[src/rtl/forward_hazard_unit_pkg.sv]
// Shared CPU pipeline types: forward select codes and the hazard tracker slot record.
package forward_hazard_unit_pkg;

    // Widest register index the slot record can hold; narrower indices are zero-extended.
    localparam int MAX_REG_BITS = 8;

    typedef enum logic [1:0] {
        FWD_RF    = 2'b00,
        FWD_EXMEM = 2'b01,
        FWD_MEMWB = 2'b10
    } fwd_sel_t;

    typedef struct packed {
        logic                    valid;
        logic [MAX_REG_BITS-1:0] rd;
        logic                    regwrite;
        logic                    isload;
    } hazard_slot_t;

    localparam hazard_slot_t EMPTY_SLOT = '0;

    // A slot only produces a forwardable value if it really writes a non-zero register.
    function automatic logic is_live(input hazard_slot_t slot);
        return slot.valid && slot.regwrite && (slot.rd != '0);
    endfunction

endpackage

[src/rtl/fwd_compare.sv]
// Picks the forward source for one ID operand: nearest live producer wins, x0 never forwards.
module fwd_compare
    import forward_hazard_unit_pkg::*;
#(
    parameter int NrOfRegBits = 5
) (
    input  logic [NrOfRegBits-1:0] src,
    input  logic                   use_src,
    input  hazard_slot_t           ex_slot,
    input  hazard_slot_t           mem_slot,
    output fwd_sel_t               code
);

    logic [MAX_REG_BITS-1:0] src_ext;
    logic                    ex_hit;
    logic                    mem_hit;

    assign src_ext = MAX_REG_BITS'(src);
    assign ex_hit  = use_src && is_live(ex_slot)  && (ex_slot.rd  == src_ext);
    assign mem_hit = use_src && is_live(mem_slot) && (mem_slot.rd == src_ext);

    always_comb begin
        code = FWD_RF;
        if (ex_hit) begin
            code = FWD_EXMEM;
        end else if (mem_hit) begin
            code = FWD_MEMWB;
        end
    end

endmodule

[src/rtl/forward_hazard_unit.sv]
// Tracks the EX and MEM producers of a 5-stage pipeline and derives operand forwarding
// selects plus the one-cycle load-use stall for the instruction sitting in ID.
module forward_hazard_unit
    import forward_hazard_unit_pkg::*;
#(
    parameter int NrOfRegBits  = 5,
    parameter int StallCntBits = 16
) (
    input  logic                    Clock,
    input  logic                    Reset,
    input  logic                    Tick,
    input  logic                    Flush,
    input  logic                    IdValid,
    input  logic [NrOfRegBits-1:0]  IdRs1,
    input  logic [NrOfRegBits-1:0]  IdRs2,
    input  logic                    IdUseRs1,
    input  logic                    IdUseRs2,
    input  logic [NrOfRegBits-1:0]  IdRd,
    input  logic                    IdRegWrite,
    input  logic                    IdIsLoad,
    output logic [1:0]              Rs1Forward,
    output logic [1:0]              Rs2Forward,
    output logic                    Stall,
    output logic [StallCntBits-1:0] StallCount
);

    hazard_slot_t            ex_slot;
    hazard_slot_t            mem_slot;
    fwd_sel_t                rs1_code;
    fwd_sel_t                rs2_code;
    logic                    stall;
    logic [StallCntBits-1:0] stall_count;

    fwd_compare #(.NrOfRegBits(NrOfRegBits)) u_rs1_cmp (
        .src      (IdRs1),
        .use_src  (IdUseRs1),
        .ex_slot  (ex_slot),
        .mem_slot (mem_slot),
        .code     (rs1_code)
    );

    fwd_compare #(.NrOfRegBits(NrOfRegBits)) u_rs2_cmp (
        .src      (IdRs2),
        .use_src  (IdUseRs2),
        .ex_slot  (ex_slot),
        .mem_slot (mem_slot),
        .code     (rs2_code)
    );

    // An EX-forward hit on a load means the data is not ready yet; Flush cancels the consumer.
    assign stall = IdValid && !Flush && ex_slot.isload &&
                   ((rs1_code == FWD_EXMEM) || (rs2_code == FWD_EXMEM));

    always_ff @(posedge Clock or negedge Reset) begin
        if (!Reset) begin
            ex_slot     <= EMPTY_SLOT;
            mem_slot    <= EMPTY_SLOT;
            stall_count <= '0;
        end else if (Tick) begin
            mem_slot <= ex_slot;
            if (stall || Flush || !IdValid) begin
                ex_slot <= EMPTY_SLOT;
            end else begin
                ex_slot.valid    <= 1'b1;
                ex_slot.rd       <= MAX_REG_BITS'(IdRd);
                ex_slot.regwrite <= IdRegWrite;
                ex_slot.isload   <= IdIsLoad;
            end
            if (stall && (stall_count != '1)) begin
                stall_count <= stall_count + StallCntBits'(1);
            end
        end
    end

    assign Rs1Forward = rs1_code;
    assign Rs2Forward = rs2_code;
    assign Stall      = stall;
    assign StallCount = stall_count;

endmodule
[config.mk]
export PLATFORM = ihp-sg13g2
export DESIGN_NAME = forward_hazard_unit
export DESIGN_NICKNAME = d
export VERILOG_FILES = /design/src/rtl/forward_hazard_unit_pkg.sv /design/src/rtl/fwd_compare.sv /design/src/rtl/forward_hazard_unit.sv
export SDC_FILE = /design/constraint.sdc
export NUM_CORES = 1
export LEC_CHECK = 0
export BUFFER_PORTS_ARGS = -buffer_cell sg13g2_buf_2
export CAP_MARGIN = 20
export CORE_AREA = 20 20 96 99
export DETAILED_ROUTE_END_ITERATION = 16
export DIE_AREA = 0 0 116 119
export PLACE_DENSITY = 0.84
export REMOVE_ABC_BUFFERS = 1
export SLEW_MARGIN = 20
export SYNTH_ARGS = -nofsm -noshare
export SYNTH_HDL_FRONTEND = slang
export SYNTH_SLANG_ARGS = --single-unit
[constraint.sdc]
create_clock -name Clock -period 1.96 [get_ports Clock]
set_clock_uncertainty 0.05 [all_clocks]
set_input_delay 0.49 -clock Clock [delete_from_list [all_inputs] [get_ports Clock]]
set_output_delay 0.49 -clock Clock [all_outputs]
set_load 0.005 [all_outputs]
[ihp-sg13g2_excerpts/config.mk]
# Excerpt of ihp-sg13g2/config.mk
# The design's config.mk overrides what is set with ?=.
export DONT_USE_CELLS += \
sg13g2_lgcp_1 \
sg13g2_sighold \
sg13g2_slgcp_1 \
sg13g2_dfrbp_2
export MIN_ROUTING_LAYER    ?= Metal2
export MAX_ROUTING_LAYER    ?= Metal5
[ihp-sg13g2_excerpts/tech.lef]
# Excerpt of ihp-sg13g2/lef/sg13g2_tech.lef
LAYER Metal1
  TYPE ROUTING ;
  DIRECTION HORIZONTAL ;
  PITCH 0.42 ;
  WIDTH 0.16 ;
END Metal1
LAYER Metal2
  TYPE ROUTING ;
  DIRECTION VERTICAL ;
  PITCH 0.48 ;
  WIDTH 0.20 ;
END Metal2
LAYER Metal3
  TYPE ROUTING ;
  DIRECTION HORIZONTAL ;
  PITCH 0.42 ;
  WIDTH 0.20 ;
END Metal3
LAYER Metal4
  TYPE ROUTING ;
  DIRECTION VERTICAL ;
  PITCH 0.48 ;
  WIDTH 0.20 ;
END Metal4
LAYER Metal5
  TYPE ROUTING ;
  DIRECTION HORIZONTAL ;
  PITCH 0.42 ;
  WIDTH 0.20 ;
END Metal5
# Excerpt of ihp-sg13g2/lef/sg13g2_stdcell.lef
SITE CoreSite
  CLASS CORE ;
  SIZE 0.48 BY 3.78 ;
END CoreSite
[ihp-sg13g2_excerpts/setRC.tcl]
# Excerpt of ihp-sg13g2/setRC.tcl
# kohm/um and pF/um, for estimates until the routed wires are extracted.
set_layer_rc -layer Metal2 -resistance 2.53519E-03 -capacitance 1.69121E-04
set_layer_rc -layer Metal3 -resistance 1.54329E-03 -capacitance 1.82832E-04
set_layer_rc -layer Metal4 -resistance 6.31424E-04 -capacitance 1.66454E-04
set_layer_rc -layer Metal5 -resistance 6.84051E-04 -capacitance 8.57431E-05
set_wire_rc -signal -resistance 2.07259E-03 -capacitance 1.73072E-04
set_wire_rc -clock -resistance 2.48603E-03 -capacitance 1.44812E-04
[ihp-sg13g2_excerpts/cells.lib]
/* An excerpt, not the whole library; the values are those that the flow read. It holds, for a
   selection of cell families, the type with the most total area after synthesis (run 1). It also
   covers part of the worst setup path after synthesis (run 1). Some of that path's arcs have their
   delay table, in full. Of an arc's conditions, only those that set its delay on the path are kept.
   The other tables are samples, cut to their first index points. Everything else is left out. */
/* ihp-sg13g2/lib/sg13g2_stdcell_typ_1p20V_25C.lib */
library (sg13g2_stdcell_typ_1p20V_25C) {
  delay_model : table_lookup;
  capacitive_load_unit (1,pf);
  leakage_power_unit : "1pW";
  time_unit : "1ns";
  voltage_unit : "1V";
  input_threshold_pct_fall : 50;
  input_threshold_pct_rise : 50;
  nom_temperature : 25;
  nom_voltage : 1.2;
  output_threshold_pct_fall : 50;
  output_threshold_pct_rise : 50;
  slew_lower_threshold_pct_fall : 20;
  slew_lower_threshold_pct_rise : 20;
  slew_upper_threshold_pct_fall : 80;
  slew_upper_threshold_pct_rise : 80;
  operating_conditions (sg13g2_stdcell_typ_1p20V_25C) {
    process : 1;
    temperature : 25;
    voltage : 1.2;
  }
  lu_table_template (TIMING_DELAY_7x7ds1) {
    variable_1 : input_net_transition;
    variable_2 : total_output_net_capacitance;
  }
  power_lut_template (passive_POWER_7x1ds1) {
    variable_1 : input_transition_time;
  }
  cell (sg13g2_and3_1) {
    area : 12.7008;
    pin (X) {
      direction : "output";
      function : "(A*B*C)";
      timing () {
        related_pin : "B";
        timing_sense : positive_unate;
        timing_type : combinational;
        cell_rise (TIMING_DELAY_7x7ds1) {
          index_1 ("0.0186, 0.0966, 0.174, 0.3294, 0.6408, 1.263, 2.5074");
          index_2 ("0.001, 0.0234, 0.039, 0.0648, 0.108, 0.18, 0.3");
          values ( \
            "0.0991048, 0.174572, 0.218677, 0.290269, 0.409874, 0.608918, 0.940411", \
            "0.129781, 0.205969, 0.250111, 0.321909, 0.441341, 0.640349, 0.971786", \
            "0.152556, 0.230409, 0.27465, 0.346648, 0.466386, 0.665333, 0.997062", \
            "0.186527, 0.267492, 0.311633, 0.383739, 0.503387, 0.701837, 1.03332", \
            "0.234867, 0.322889, 0.367178, 0.438386, 0.558913, 0.758174, 1.09012", \
            "0.300565, 0.402416, 0.448567, 0.520572, 0.640538, 0.838875, 1.17102", \
            "0.391261, 0.51569, 0.567002, 0.641074, 0.761564, 0.960369, 1.2917" \
          );
        }
      }
    }
    pin (A) {
      direction : "input";
      capacitance : 0.00253572;
    }
    pin (B) {
      direction : "input";
      capacitance : 0.00251441;
    }
    pin (C) {
      direction : "input";
      capacitance : 0.00252248;
    }
  }
  cell (sg13g2_dfrbpq_1) {
    area : 48.9888;
    cell_leakage_power : 510.516;
    pin (Q) {
      direction : "output";
      function : "IQ";
    }
    pin (CLK) {
      direction : "input";
      capacitance : 0.00276968;
      internal_power () {
        rise_power (passive_POWER_7x1ds1) {
          index_1 ("0.0186, 0.0966, 0.174");
          values ( \
            "0.0110468, 0.0106605, 0.0106869" \
          );
        }
      }
    }
    pin (D) {
      direction : "input";
      capacitance : 0.00141962;
    }
    pin (RESET_B) {
      direction : "input";
      capacitance : 0.00508666;
    }
    ff (IQ,IQN) {
      clear : "RESET_B'";
      clocked_on : "CLK";
      next_state : "D";
    }
  }
  cell (sg13g2_nor2_1) {
    area : 7.2576;
    pin (Y) {
      direction : "output";
      function : "!(A+B)";
      timing () {
        related_pin : "A";
        timing_sense : negative_unate;
        timing_type : combinational;
        cell_fall (TIMING_DELAY_7x7ds1) {
          index_1 ("0.0186, 0.0966, 0.174, 0.3294, 0.6408, 1.263, 2.5074");
          index_2 ("0.001, 0.0234, 0.039, 0.0648, 0.108, 0.18, 0.3");
          values ( \
            "0.025147, 0.0766595, 0.111257, 0.168277, 0.263659, 0.422567, 0.687349", \
            "0.0514367, 0.123247, 0.160424, 0.218452, 0.313842, 0.472716, 0.7375", \
            "0.0665129, 0.158645, 0.202051, 0.265063, 0.362905, 0.521918, 0.786488", \
            "0.0866908, 0.21205, 0.267323, 0.343777, 0.45335, 0.618683, 0.883989", \
            "0.113926, 0.290583, 0.365769, 0.466, 0.602317, 0.793894, 1.07699", \
            "0.148626, 0.400171, 0.507214, 0.64446, 0.829718, 1.07396, 1.41199", \
            "0.191444, 0.541828, 0.697173, 0.897456, 1.15292, 1.49153, 1.93182" \
          );
        }
      }
    }
    pin (A) {
      direction : "input";
      capacitance : 0.00304068;
    }
    pin (B) {
      direction : "input";
      capacitance : 0.00291906;
    }
  }
  cell (sg13g2_nor4_2) {
    area : 21.7728;
    cell_leakage_power : 199.535;
    pin (Y) {
      direction : "output";
      function : "!(A+B+C+D)";
    }
    pin (A) {
      direction : "input";
      capacitance : 0.00575888;
    }
    pin (B) {
      direction : "input";
      capacitance : 0.00571716;
    }
    pin (C) {
      direction : "input";
      capacitance : 0.00567206;
    }
    pin (D) {
      direction : "input";
      capacitance : 0.00553397;
    }
  }
  cell (sg13g2_xor2_1) {
    area : 14.5152;
    cell_leakage_power : 184.817;
    pin (X) {
      direction : "output";
      function : "(A^B)";
      timing () {
        related_pin : "B";
        timing_sense : positive_unate;
        timing_type : combinational;
        when : "!A";
        cell_fall (TIMING_DELAY_7x7ds1) {
          index_1 ("0.0186, 0.0966, 0.174, 0.3294, 0.6408, 1.263, 2.5074");
          index_2 ("0.001, 0.0234, 0.039, 0.0648, 0.108, 0.18, 0.3");
          values ( \
            "0.0809645, 0.141876, 0.177067, 0.234528, 0.330408, 0.490294, 0.756544", \
            "0.112178, 0.174534, 0.210026, 0.267472, 0.363279, 0.522967, 0.78912", \
            "0.133433, 0.197358, 0.233275, 0.290774, 0.386687, 0.546587, 0.812502", \
            "0.163567, 0.230612, 0.266597, 0.324382, 0.420676, 0.5805, 0.846538", \
            "0.203263, 0.277128, 0.313833, 0.37142, 0.467291, 0.6271, 0.893498", \
            "0.253888, 0.337879, 0.376417, 0.43392, 0.530161, 0.689753, 0.955462", \
            "0.313236, 0.417072, 0.460775, 0.52154, 0.618794, 0.779204, 1.04564" \
          );
        }
      }
    }
    pin (A) {
      direction : "input";
      capacitance : 0.00574527;
    }
    pin (B) {
      direction : "input";
      capacitance : 0.00513561;
    }
  }
}
# --- Yosys cells after proc, flatten, opt, wreduce, memory -nomap -nowiden ---
# Index checks and enable logic that the tools add are counted.
op_classes:
  n_eq_ne: 7
  n_reduce_logical: 24
  n_addsub: 1
  mux: 5
ops:
  columns: ["op", "count"]
  rows:
  - ["== test 8 x 5 -> 1 bit", 4]
  - ["adder 16 x 1 -> 16 bit (second input constant)", 1]
  - ["logical AND 1 bit", 16]
  - ["!= test 16 bit (second input constant)", 1]
  - ["nonzero test 8 bit", 2]
  - ["2-to-1 mux 11 bit", 1]
  - ["2-to-1 mux 2 bit", 4]
  - ["== test 2 x 1 -> 1 bit (second input constant)", 2]
  - ["logical OR 1 bit", 3]
  - ["logical NOT 1 bit", 2]
  - ["AND reduction 2 bit", 1]
word_totals:
  input_bits: 24
  register_bits: 37
  out_inout_bits: 21
  elab_cells: 45

# --- Depth between registers and ports, before layout ---
# Gate-level depths: netlist (run 1).
logic_depth:
  depth_word: 12
  ltp_mapped: 7

# --- By module ---
# A second synthesis (run 1) with hierarchy kept.
unflattened:
  cells_unflattened: 189
  hier_area_um2: 3374.8
modules_own_cells:
  columns: ["module", "area_each_um2", "cells_each", "n_inst", "seq_area_each_um2"]
  rows:
  - ["forward_hazard_unit", 2730.7, 135, 1, 1567.6]
  - ["fwd_compare (u_rs1_cmp)", 324.8, 27, 1, 0.0]
  - ["fwd_compare (u_rs2_cmp)", 319.3, 27, 1, 0.0]

# --- Least setup slack after synthesis (run 1) ---
# OpenSTA, ideal clock, no wires.
synth_path:
  kind: "in2out"
  from: "input port IdRs1[1]"
  to: "output port Stall"
  path_buffers: 0
  setup_slack_ps: 409
  cell_stages: 5
  t_arrival_ps: 1011
  cell_sequence: "xor2_1 -> nor4_2 -> and3_1 -> nor2_1 -> nor2_1"
synth_via:
  elab_cells_between_ends: 9
  cone_classes: "3 x eq/ne; 2 x mux; 4 x reduce/logical"
synth_lines:
  columns: ["element", "line_no", "rtl"]
  rows:
  - ["from (decl)", "forward_hazard_unit.sv:14", "input logic [NrOfRegBits-1:0] IdRs1,"]
  - ["== test 8 x 5 -> 1 bit", "fwd_compare.sv:19", "assign ex_hit = use_src && is_live(ex_slot) && (ex_slot.rd == src_ext);"]
  - ["logical AND 1 bit", "fwd_compare.sv:19", null]
  - ["named net u_rs1_cmp.ex_hit", "fwd_compare.sv:15", "logic ex_hit;"]
  - ["2-to-1 mux 2 bit", "fwd_compare.sv:24", "if (ex_hit) begin"]
  - ["== test 2 x 1 -> 1 bit", "forward_hazard_unit.sv:52", "((rs1_code == FWD_EXMEM) || (rs2_code == FWD_EXMEM));"]
  - ["logical OR 1 bit", "forward_hazard_unit.sv:52", null]
  - ["logical AND 1 bit", "forward_hazard_unit.sv:51", "assign stall = IdValid && !Flush && ex_slot.isload &&"]
  - ["to (decl)", "forward_hazard_unit.sv:23", "output logic Stall,"]
# The timed path passes the listed nets, and every way through them passes these cells.

# --- Worst setup path in the final report (run 1) ---
layout_path:
  from: "input port IdRs1[0]"
  to: "output port Stall"
layout_via:
  elab_chain_len: 7
  elab_cells_between_ends: 9
  cone_classes: "3 x eq/ne; 2 x mux; 4 x reduce/logical"
layout_rtl:
  columns: ["element", "line_no", "rtl"]
  rows:
  - ["== test 8 x 5 -> 1 bit", "fwd_compare.sv:20", "assign mem_hit = use_src && is_live(mem_slot) && (mem_slot.rd == src_ext);"]
  - ["logical AND 1 bit", "fwd_compare.sv:20", null]
  - ["2-to-1 mux 2 bit", "fwd_compare.sv:26", "end else if (mem_hit) begin"]
  - ["2-to-1 mux 2 bit *", "fwd_compare.sv:24", null]
  - ["== test 2 x 1 -> 1 bit *", "forward_hazard_unit.sv:52", null]
  - ["logical OR 1 bit *", "forward_hazard_unit.sv:52", null]
  - ["logical AND 1 bit *", "forward_hazard_unit.sv:51", null]
# Every way passes the cells marked *; elsewhere a longest branch is shown, timed or not.

# --- Cells and area after synthesis (run 1), for the excerpt's cell types ---
synth_cell_usage:
  columns: ["lib_cell", "count", "total_area_um2"]
  rows:
  - ["dfrbpq_1", 31, 1518.7]
  - ["xor2_1", 24, 348.4]
  - ["nor4_2", 9, 196.0]
  - ["and3_1", 3, 38.1]
  - ["nor2_1", 2, 14.5]
  - ["other types (22)", 107, 1083.2]
  - ["all cells", 176, 3198.7]

# --- Cell delays on the worst setup path before layout (run 1) ---
# OpenSTA, ideal clock, no wires.
synth_launch:
  kind: "in2out"
  input_arrival_ns: 0.4900
synth_arcs:
  columns: ["lib_cell", "arc", "edge_in_out", "input_slew_ns", "load_pF", "cell_delay_ns", "t_out_ns"]
  rows:
  - ["xor2_1", "B to X", "fall to fall", 0.0000, 0.0058, 0.0866, 0.5766]
  - ["nor4_2", "A to Y", "fall to rise", 0.0612, 0.0056, 0.1530, 0.7295]
  - ["and3_1", "B to X", "rise to rise", 0.1126, 0.0083, 0.1593, 0.8888]
  - ["nor2_1", "A to Y", "rise to fall", 0.0534, 0.0064, 0.0514, 0.9402]
  - ["nor2_1", "A to Y", "fall to rise", 0.0369, 0.0050, 0.0712, 1.0114]
synth_capture:
  t_arrival_ns: 1.0114
  t_required_ns: 1.4200
  setup_slack_ns: 0.4086

==> flow_summary.ini, run 1 <==
[synth]
synth.area.top_cells = dfrbpq_1 47%, xor2_1 11%, nor4_2 6.1%, mux2_1 5.1%, xnor2_1 4.1%
yosysTopAreaCell = dfrbpq_1
synth_warnings = 1
avgSynthCellArea_sq_um = 18.17
synth_xor_area_share_pct = 14.97
yosysSeqAreaShare_pct = 47.48
synth_top_area_share_pct = 47.48
synthMuxAreaShare_pct = 5.105
synth-simple-area-share_pct = 23.71
synth_cell_type_count = 27
syn_area_sq_um = 3199
synthCells = 176
synth_comb_area_leader = simple AND/OR/NAND/NOR gates
synth-compound-area-share_pct = 3.629
synth-seq-cells = 31

[power_and_ir_drop]
power_density_nw_per_um2 = 344.9
ir_drop_v = 0.003825
power.leakage_nw = 146.3

[route]
vias = 1371
routed-wl-metal3_um = 2376
drc_errors = 0
wl_metal4_um = 103
dr.first_iter.drc_count = 57
wl_metal2_um = 3238
via_per_inst = 5.909
wire_per_inst_um = 24.64
drt_pass1_iterations = 4
wl_um = 5717
postRouteAntennaNets = 0

[cts]
cts_setup_buffers = 0
cts_hold_buf = 0
cts_tree = done
cts_sinks = 31
ctsRootBufferMaster = buf_4
clockBufferDepth = 2
cts-htree-levels = 3
clkLatencyLatePin_ns = 0.22
cts_made_buffers = 9
postCtsResizedCells = 0
clkSlewWorstSetupHoldPaths_ns = 0.04

[die]
nWellTaps = 0
die_x_um = 116
initial_core_util_pct = 55.79
die-area_sq_um = 13800
core_sq_um = 5734
die_h_um = 119
ios = 45
row_count = 20

[grt]
grt_first_pass_wirelength_um = 8935
grt-ovfl-total = 0
grt_max_degree = 9
grt_pass1_vias = 1426
antenna_found_initial = 0
grt_use_total_pct = 5.925

[worst_setup_path]
cp_max_fo = 3
regToRegEndpoint = StallCount[2]
r2r_setup_slack_ns = 0.49
start_kind = primary input
required_ns = 1.42
r2r-start = ex_slot[2]
cp-end-kind = output port
critical_path.startpoint = IdRs1[0]
crit_type = primary input to output port
worstPathArrival_ns = 1.25
reg2reg_depth = 6

[layout]
drive_gt1_share_pct = 28.45
layout.nets = 257
synthToLayoutAreaGrowth_pct = 16.39
seq_area_sq_um = 1519
n_fill_cell = 278
n_antenna_cell = 0
multi_input_area_sq_um = 1517
postLayoutCoreUtil_pct = 64.94

[place]
port_buffers = 44
place.gp.congestion = 0.5496
hpwl_um = 4480

[hold_path]
worstHoldStart = StallCount[3]
worstHoldEndpoint = StallCount[3]
hp-class = flop to flop
whs_path_depth = 1

[sta]
fin_crit_ns = 1.794
setup_violations = 0
maxSlewViolCount = 0
hold_violations = 0
rsz0062_at_grt = false
max_slew.worst_pin.slew_ns = 0.2829
maxSlewHeadroom_pct = 88.72
tns_ns = 0
finalCritPeriodShare_pct = 91.52
max_freq_ghz = 0.5575
drv_fanout = 0

[flow_run]
max_cap_viol_count = 0

[outcome]
status = completed
report_power, final:
part           switching [mW]  total (mW)  internal (mW)
Sequential             0.0155       0.879          0.863
Combinational          0.0432      0.0914         0.0481
Clock                   0.145       0.314          0.169
sequential cells by signal, summed over array words and instances, names as in the netlist:
name / cells
StallCount: 16
ex_slot: 8
mem_slot: 7
cells in the mapped netlist (all sizes together):
master,n
mux2,9
nand2b,8
nor4,17
nor2b,1
and3,3
nand3,8
inv,16
nand2,10
xnor2,9
buf,7
or2,2
or3,1
a21oi,1
xor2,24
a22oi,1
nor2,3
nand4,4
nor3,7
dfrbpq,31
and2,4
o21ai,10
worst max-delay path: stages:
cell and delay [ns]:
buf_2 0.07, xor2_1 0.12, nor4_2 0.17, and3_1 0.18, nor2_1 0.07, nor2_1 0.06
buf_2 0.09
metrics by stage:
step	instance area [sq um]	total power [mW]	hold WS (ns)	std cells	worst slack [ns]
floorplan	3123	0.9337	0.2236	169	0.1924
global placement	3587	0.9750	0.2282	222	0.1930
detailed placement	3587	0.9775	0.2315	222	0.1789
CTS	3723	1.289	0.2420	232	0.1606
global route	3723	1.325	0.2537	232	0.08602
finish	3723	1.284	0.2370	232	0.1663
layer usage:
layer / up-vias / part of all wire [%] / GRT usage (%)
Metal1: 739 / - / -
Metal2: 608 / 57 / 16.30
Metal3: 24 / 42 / 8.531
Metal4: 0 / 1.8 / 0
Metal5: - / 0 / 0
cells by family (layout without fill, tap and decap cells):
| group | Yosys count | count (layout) |
|---|---|---|
| compound gates | 12 | 12 |
| xor+xnor | 33 | 33 |
| buf+inv | 23 | 79 |
| mux | 9 | 9 |
| flops | 31 | 31 |
| simple gates | 68 | 68 |
final cells by class:
type / instances / share of cell area [%]
Multi-Input combinational cell: 122 / 40.74
Clock inverter: 1 / 0.1462
Inverter: 16 / 2.339
Clock buffer: 9 / 3.509
Timing Repair Buffer: 53 / 12.48
Sequential cell: 31 / 40.79
placed cells by master (no fill, tap or decap), types with 9 or more instances in the layout:
cell type,instances
buf_2,44
dfrbpq_1,31
xor2_1,24
inv_1,17
nand2_1,10
o21ai_1,10
nor4_2,9
xnor2_1,9
mux2_1,9
buf_4,9
buf_1,9
worst max path at each step:
stage	to	slack [ns]	cells past startpoint
after floorplan	ex_slot[0]	0.19	5
after global placement	Stall	0.19	7
after detailed placement	Stall	0.18	7
after CTS	Stall	0.16	6
after global routing	Rs1Forward[1]	0.09	5
final	Stall	0.17	7
Power figures use the tool's default switching activity.
==> inputs of run 2 (changes only) <==
CORE_AREA = 20 20 102 105   (was 20 20 96 99)
DIE_AREA = 0 0 122 125   (was 0 0 116 119)
PLACE_DENSITY = 0.76   (was 0.84)
SLEW_MARGIN = 0   (was 20)
TNS_END_PERCENT = 20   (was default)
clock period = 1.5 ns   (was 1.96 ns; I/O delays follow)
==> flow_summary.ini, run 2 (synthesis gave the netlist of run 1 again) <==
[grt]
grt_pass1_vias = 1507
grt-ovfl-total = 0
grt_max_degree = 9
antenna_found_initial = 0
grt_use_total_pct = 5.641
grt_first_pass_wirelength_um = 9230

[cts]
cts_sinks = 31
ctsRootBufferMaster = buf_4
clockBufferDepth = 2
cts_made_buffers = 9
cts-htree-levels = 3
cts_tree = done
clkSlewWorstSetupHoldPaths_ns = 0.03
clkLatencyLatePin_ns = 0.21

[power_and_ir_drop]
power_frac_seq_pct = 68.1
power_density_nw_per_um2 = 416.7
power_frac_comb_pct = 8.4
switching_power_uw = 260.1
ir_drop_v = 0.005784
power.leakage_nw = 173.8
p_clk_share_pct = 23.5
netSwitchingFraction_pct = 15.37
p_int_mw = 1.432

[worst_setup_path]
required_ns = 1.07
worst_path_most_repeated_cell = buf_2
cp-end-kind = output port
slowest_delay_ns = 0.20
start_kind = flop
crit_buf_inv = 3
worstPathArrival_ns = 1.10
regToRegEndpoint = StallCount[5]
crit_type = flop to output port
cp_top_family = simple AND/OR/NAND/NOR gates
cp_max_fo = 5
r2r-start = ex_slot[4]
reg2reg_depth = 9
path_cells = buf_1 > nor4_2 > a21oi_2 > and3_1 > buf_2 > nor3_1 > buf_2
cp_slowest_cell = dfrbpq_2
r2r_setup_slack_ns = 0.03

[route]
postRouteAntennaNets = 0
wire_per_inst_um = 23.79
top_layer_used = Metal4
routed-wl-metal3_um = 2427
drc_errors = 0
wl_metal4_um = 107
dr.first_iter.drc_count = 60
wl_metal2_um = 3579
wl_um = 6113
via_per_inst = 5.553
vias = 1427
drt_pass1_iterations = 4

[sta]
max_freq_ghz = 0.6553
hold_violations = 0
max_slew.worst_pin.slew_ns = 0.2422
tns_ns = -0.07022
setup_ws_ns = -0.02596
fin_crit_ns = 1.526
setup_violations = 3
maxSlewViolCount = 0
finalCritPeriodShare_pct = 101.7
drv_fanout = 0
maxSlewHeadroom_pct = 90.34
rsz0062_at_grt = true

[place]
port_buffers = 44
post-place-cells = 235
hpwl_um = 4613
place.gp.congestion = 0.5008

[hold_path]
whs_path_depth = 1
hp-class = flop to flop
worstHoldEndpoint = StallCount[10]
worstHoldStart = StallCount[10]

[die]
row_count = 21
die_x_um = 122
nWellTaps = 0
initial_core_util_pct = 49.38
core_sq_um = 6477
die_h_um = 125
ios = 45
die-area_sq_um = 15250

[layout]
drive_gt1_share_pct = 35.41
layout.nets = 282
final_cell_mix = 47 x buf_2, 25 x buf_1, 24 x xor2_1, 22 x dfrbpq_1, 17 x inv_1
n_antenna_cell = 0
largest_reg_flops = 16
fin_cells = 257
final_common_cell = buf_2
synthToLayoutAreaGrowth_pct = 26.94

[outcome]
violations = negative setup slack
status = finished, violations left

[flow_run]
max_cap_viol_count = 0
## run 2: changes by cell type in the layout (fill, tap and decap cells not counted), sizes merged
cell  previous run  this run
buf             62        87
## run 2: how the worst max path moves through the flow
stage | start | end | slack [ns] | cells past startpoint
CTS | ex_slot[6] | Stall | -0.03 | 6
floorplan | IdRs1[1] | ex_slot[0] | -0.15 | 5
global route | ex_slot[2] | Stall | -0.1 | 6
detailed placement | IdRs1[0] | ex_slot[3] | -0.06 | 9
finish | ex_slot[3] | Rs1Forward[1] | -0.03 | 7
global placement | IdRs1[0] | ex_slot[2] | -0.05 | 9
## run 2: cell type report
| type | instances | area (sq um) |
|---|---|---|
| sequential | 31 | 1535 |
| multi-input combinational | 122 | 1580 |
| fill | 325 | 2417 |
| clock inverter | 1 | 5.443 |
| timing repair buffer | 78 | 722.1 |
| inverter | 16 | 87.09 |
| clock buffer | 9 | 130.6 |
## run 2: routing by layer
layer	GRT usage, %	vias up
Metal5	0	-
Metal4	0	0
Metal3	8.668	16
Metal2	14.46	629
Metal1	-	782
## run 2: what timing repair did
item	in CTS	in global routing
resized for setup	12	11
setup endpoints to repair	5	28
hold buffers	0	0
endpoints found under the hold margin	0	0
setup buffers	5	8
pin swaps	6	11
## run 2: worst reg2reg max path, delay by kind of cell (launching register included)
kind,cells,stage delay (ns)
buffers and inverters,5,0.51
and+or+nand+nor,2,0.37
DFF,1,0.20
xor gates and xnor gates,1,0.13
AOI/OAI and AO/OA,1,0.08
## run 2: stage by stage
step,instance area [sq um],total power [mW],utilization (%),hold slack (ns),setup WS [ns]
6_report,4061,1.692,62.69,0.2387,-0.02596
5_1_grt,4061,1.750,62.69,0.2562,-0.09885
3_5_place_dp,3712,1.281,57.31,0.2373,-0.05601
2_1_floorplan,3123,1.220,-,0.2236,-0.1526
4_1_cts,3934,1.692,60.73,0.2451,-0.03128
3_3_place_gp,3712,1.279,57.31,0.2319,-0.04546
## run 2: power groups by stage
stage          Clock (mW)  Sequential (mW)  Combinational, mW
2_1_floorplan           0             1.15             0.0664
3_3_place_gp            0             1.16              0.121
3_5_place_dp            0             1.16              0.123
4_1_cts             0.411             1.15              0.130
5_1_grt             0.442             1.15              0.154
6_report            0.398             1.15              0.142
==> inputs of run 3 (changes only) <==
CORE_AREA = 20 20 101 104   (was 20 20 102 105)
CTS_BUF_LIST = sg13g2_buf_4   (was default)
DIE_AREA = 0 0 121 124   (was 0 0 122 125)
HOLD_SLACK_MARGIN = 0.02   (was default)
PLACE_DENSITY = 0.78   (was 0.76)
==> flow_summary.ini, run 3 (synthesis gave the netlist of run 1 again) <==
[outcome]
status = finished, violations left
violations = negative setup slack

[worst_setup_path]
crit_type = primary input to output port
cp_max_fo = 2
r2r_setup_slack_ns = 0.10
r2r-start = ex_slot[1]
worstPathArrival_ns = 1.11
critical_path.startpoint = IdRs2[2]
regToRegEndpoint = StallCount[10]
start_kind = primary input
cp-end-kind = output port
required_ns = 1.07
reg2reg_depth = 11
endpoint = Rs2Forward[1]

[layout]
n_fill_cell = 337
drive_gt1_share_pct = 33.73
final_common_cell = buf_2
n_antenna_cell = 0
largest_reg_flops = 16
layout.nets = 280
synthToLayoutAreaGrowth_pct = 24.90
final_cell_mix = 49 x buf_2, 26 x dfrbpq_1, 24 x xor2_1, 24 x buf_1, 17 x inv_1

[route]
vias = 1469
via_per_inst = 5.761
drc_errors = 0
wire_per_inst_um = 23.73
drt_pass1_iterations = 6
dr.first_iter.drc_count = 56
wl_um = 6050
postRouteAntennaNets = 0

[cts]
ctsRootBufferMaster = buf_4
cts_made_buffers = 9
cts_sinks = 31
clkSlewWorstSetupHoldPaths_ns = 0.04
cts-htree-levels = 3
clkLatencyLatePin_ns = 0.22
clockBufferDepth = 2
cts_tree = done
cts_hold_buf = 0

[sta]
hold_ws_ns = 0.2455
maxSlewHeadroom_pct = 88.38
maxSlewViolCount = 0
max_slew.worst_pin.slew_ns = 0.2913
finalCritPeriodShare_pct = 102.0
fin_crit_ns = 1.531
hold_violations = 0
drv_fanout = 0
rsz0062_at_grt = true
setup_ws_ns = -0.03058
max_freq_ghz = 0.6533
setup_violations = 3

[power_and_ir_drop]
power.leakage_nw = 171.5
ir_drop_v = 0.002257
power_density_nw_per_um2 = 421.6

[grt]
grt_use_total_pct = 5.925
grt_pass1_vias = 1529
antenna_found_initial = 0
grt_max_degree = 9
grt-ovfl-total = 0
grt_first_pass_wirelength_um = 9648

[place]
port_buffers = 44
place.gp.congestion = 0.4911
hpwl_um = 4816
pre_cts_ws_ns = -0.05404

[flow_run]
max_cap_viol_count = 0

[die]
die_x_um = 121
ios = 45
initial_core_util_pct = 49.97
die_h_um = 124
nWellTaps = 0
core_sq_um = 6401
die-area_sq_um = 15000
row_count = 21

[hold_path]
hp-class = flop to flop
run 3: changes by cell type in the layout (fill, tap and decap cells not counted), sizes merged:
| cell | change |
|---|---|
| buf | -2 |
run 3: where the power goes:
part / switching [mW] / internal (mW)
logic: 0.0610 / 0.0726
clock network: 0.179 / 0.220
registers: 0.0207 / 1.13
total: 0.261 / 1.42
run 3: what timing repair did:
| action | CTS | global route |
|---|---|---|
| setup endpoints to repair | 5 | 14 |
| pin swaps | 10 | 3 |
| gates resized for setup | 14 | 4 |
| setup buffers | 8 | 3 |
run 3: stage by stage:
step	util (%)	instances	instance area, sq um	power [mW]	TNS [ns]
CTS	61.93	252	3964	1.693	-0.01214
global route	62.42	255	3995	1.743	-0.3281
floorplan	-	169	3123	1.220	-1.408
global placement	57.79	234	3700	1.280	-0.1513
detailed placement	57.79	234	3700	1.283	-0.3720
finish	62.42	255	3995	1.684	-0.05878
run 3: worst min-delay path by stage:
stage | startpoint | end | slack, ns | depth (start not counted)
6_report | StallCount[3] | StallCount[3] | 0.25 | 1
5_1_grt | StallCount[3] | StallCount[3] | 0.25 | 1
4_1_cts | StallCount[3] | StallCount[3] | 0.25 | 1
3_5_place_dp | StallCount[3] | StallCount[3] | 0.23 | 1
3_3_place_gp | StallCount[10] | StallCount[10] | 0.22 | 1
2_1_floorplan | StallCount[3] | StallCount[3] | 0.22 | 1
run 3: metal layers:
layer | GRT usage, % | wire length (um)
Metal5 | 0 | 0
Metal4 | 0.1854 | 174
Metal3 | 8.488 | 2319
Metal2 | 15.82 | 3556
run 3: area by class of cell:
cell class,count,area (sq um),area share (%)
Clock buffer,9,130.6,3.270
Clock inverter,1,5.443,0.1362
Sequential cell,31,1528,38.24
Inverter,16,87.09,2.180
Multi-Input combinational cell,122,1564,39.15
Timing Repair Buffer,76,680.4,17.03
run 3: critical path, cell delays in order:
cell    delay [ns]
buf_2         0.07
xor2_1        0.11
nor4_2        0.17
and3_1        0.18
buf_2         0.10
nor3_2        0.03
buf_2         0.08
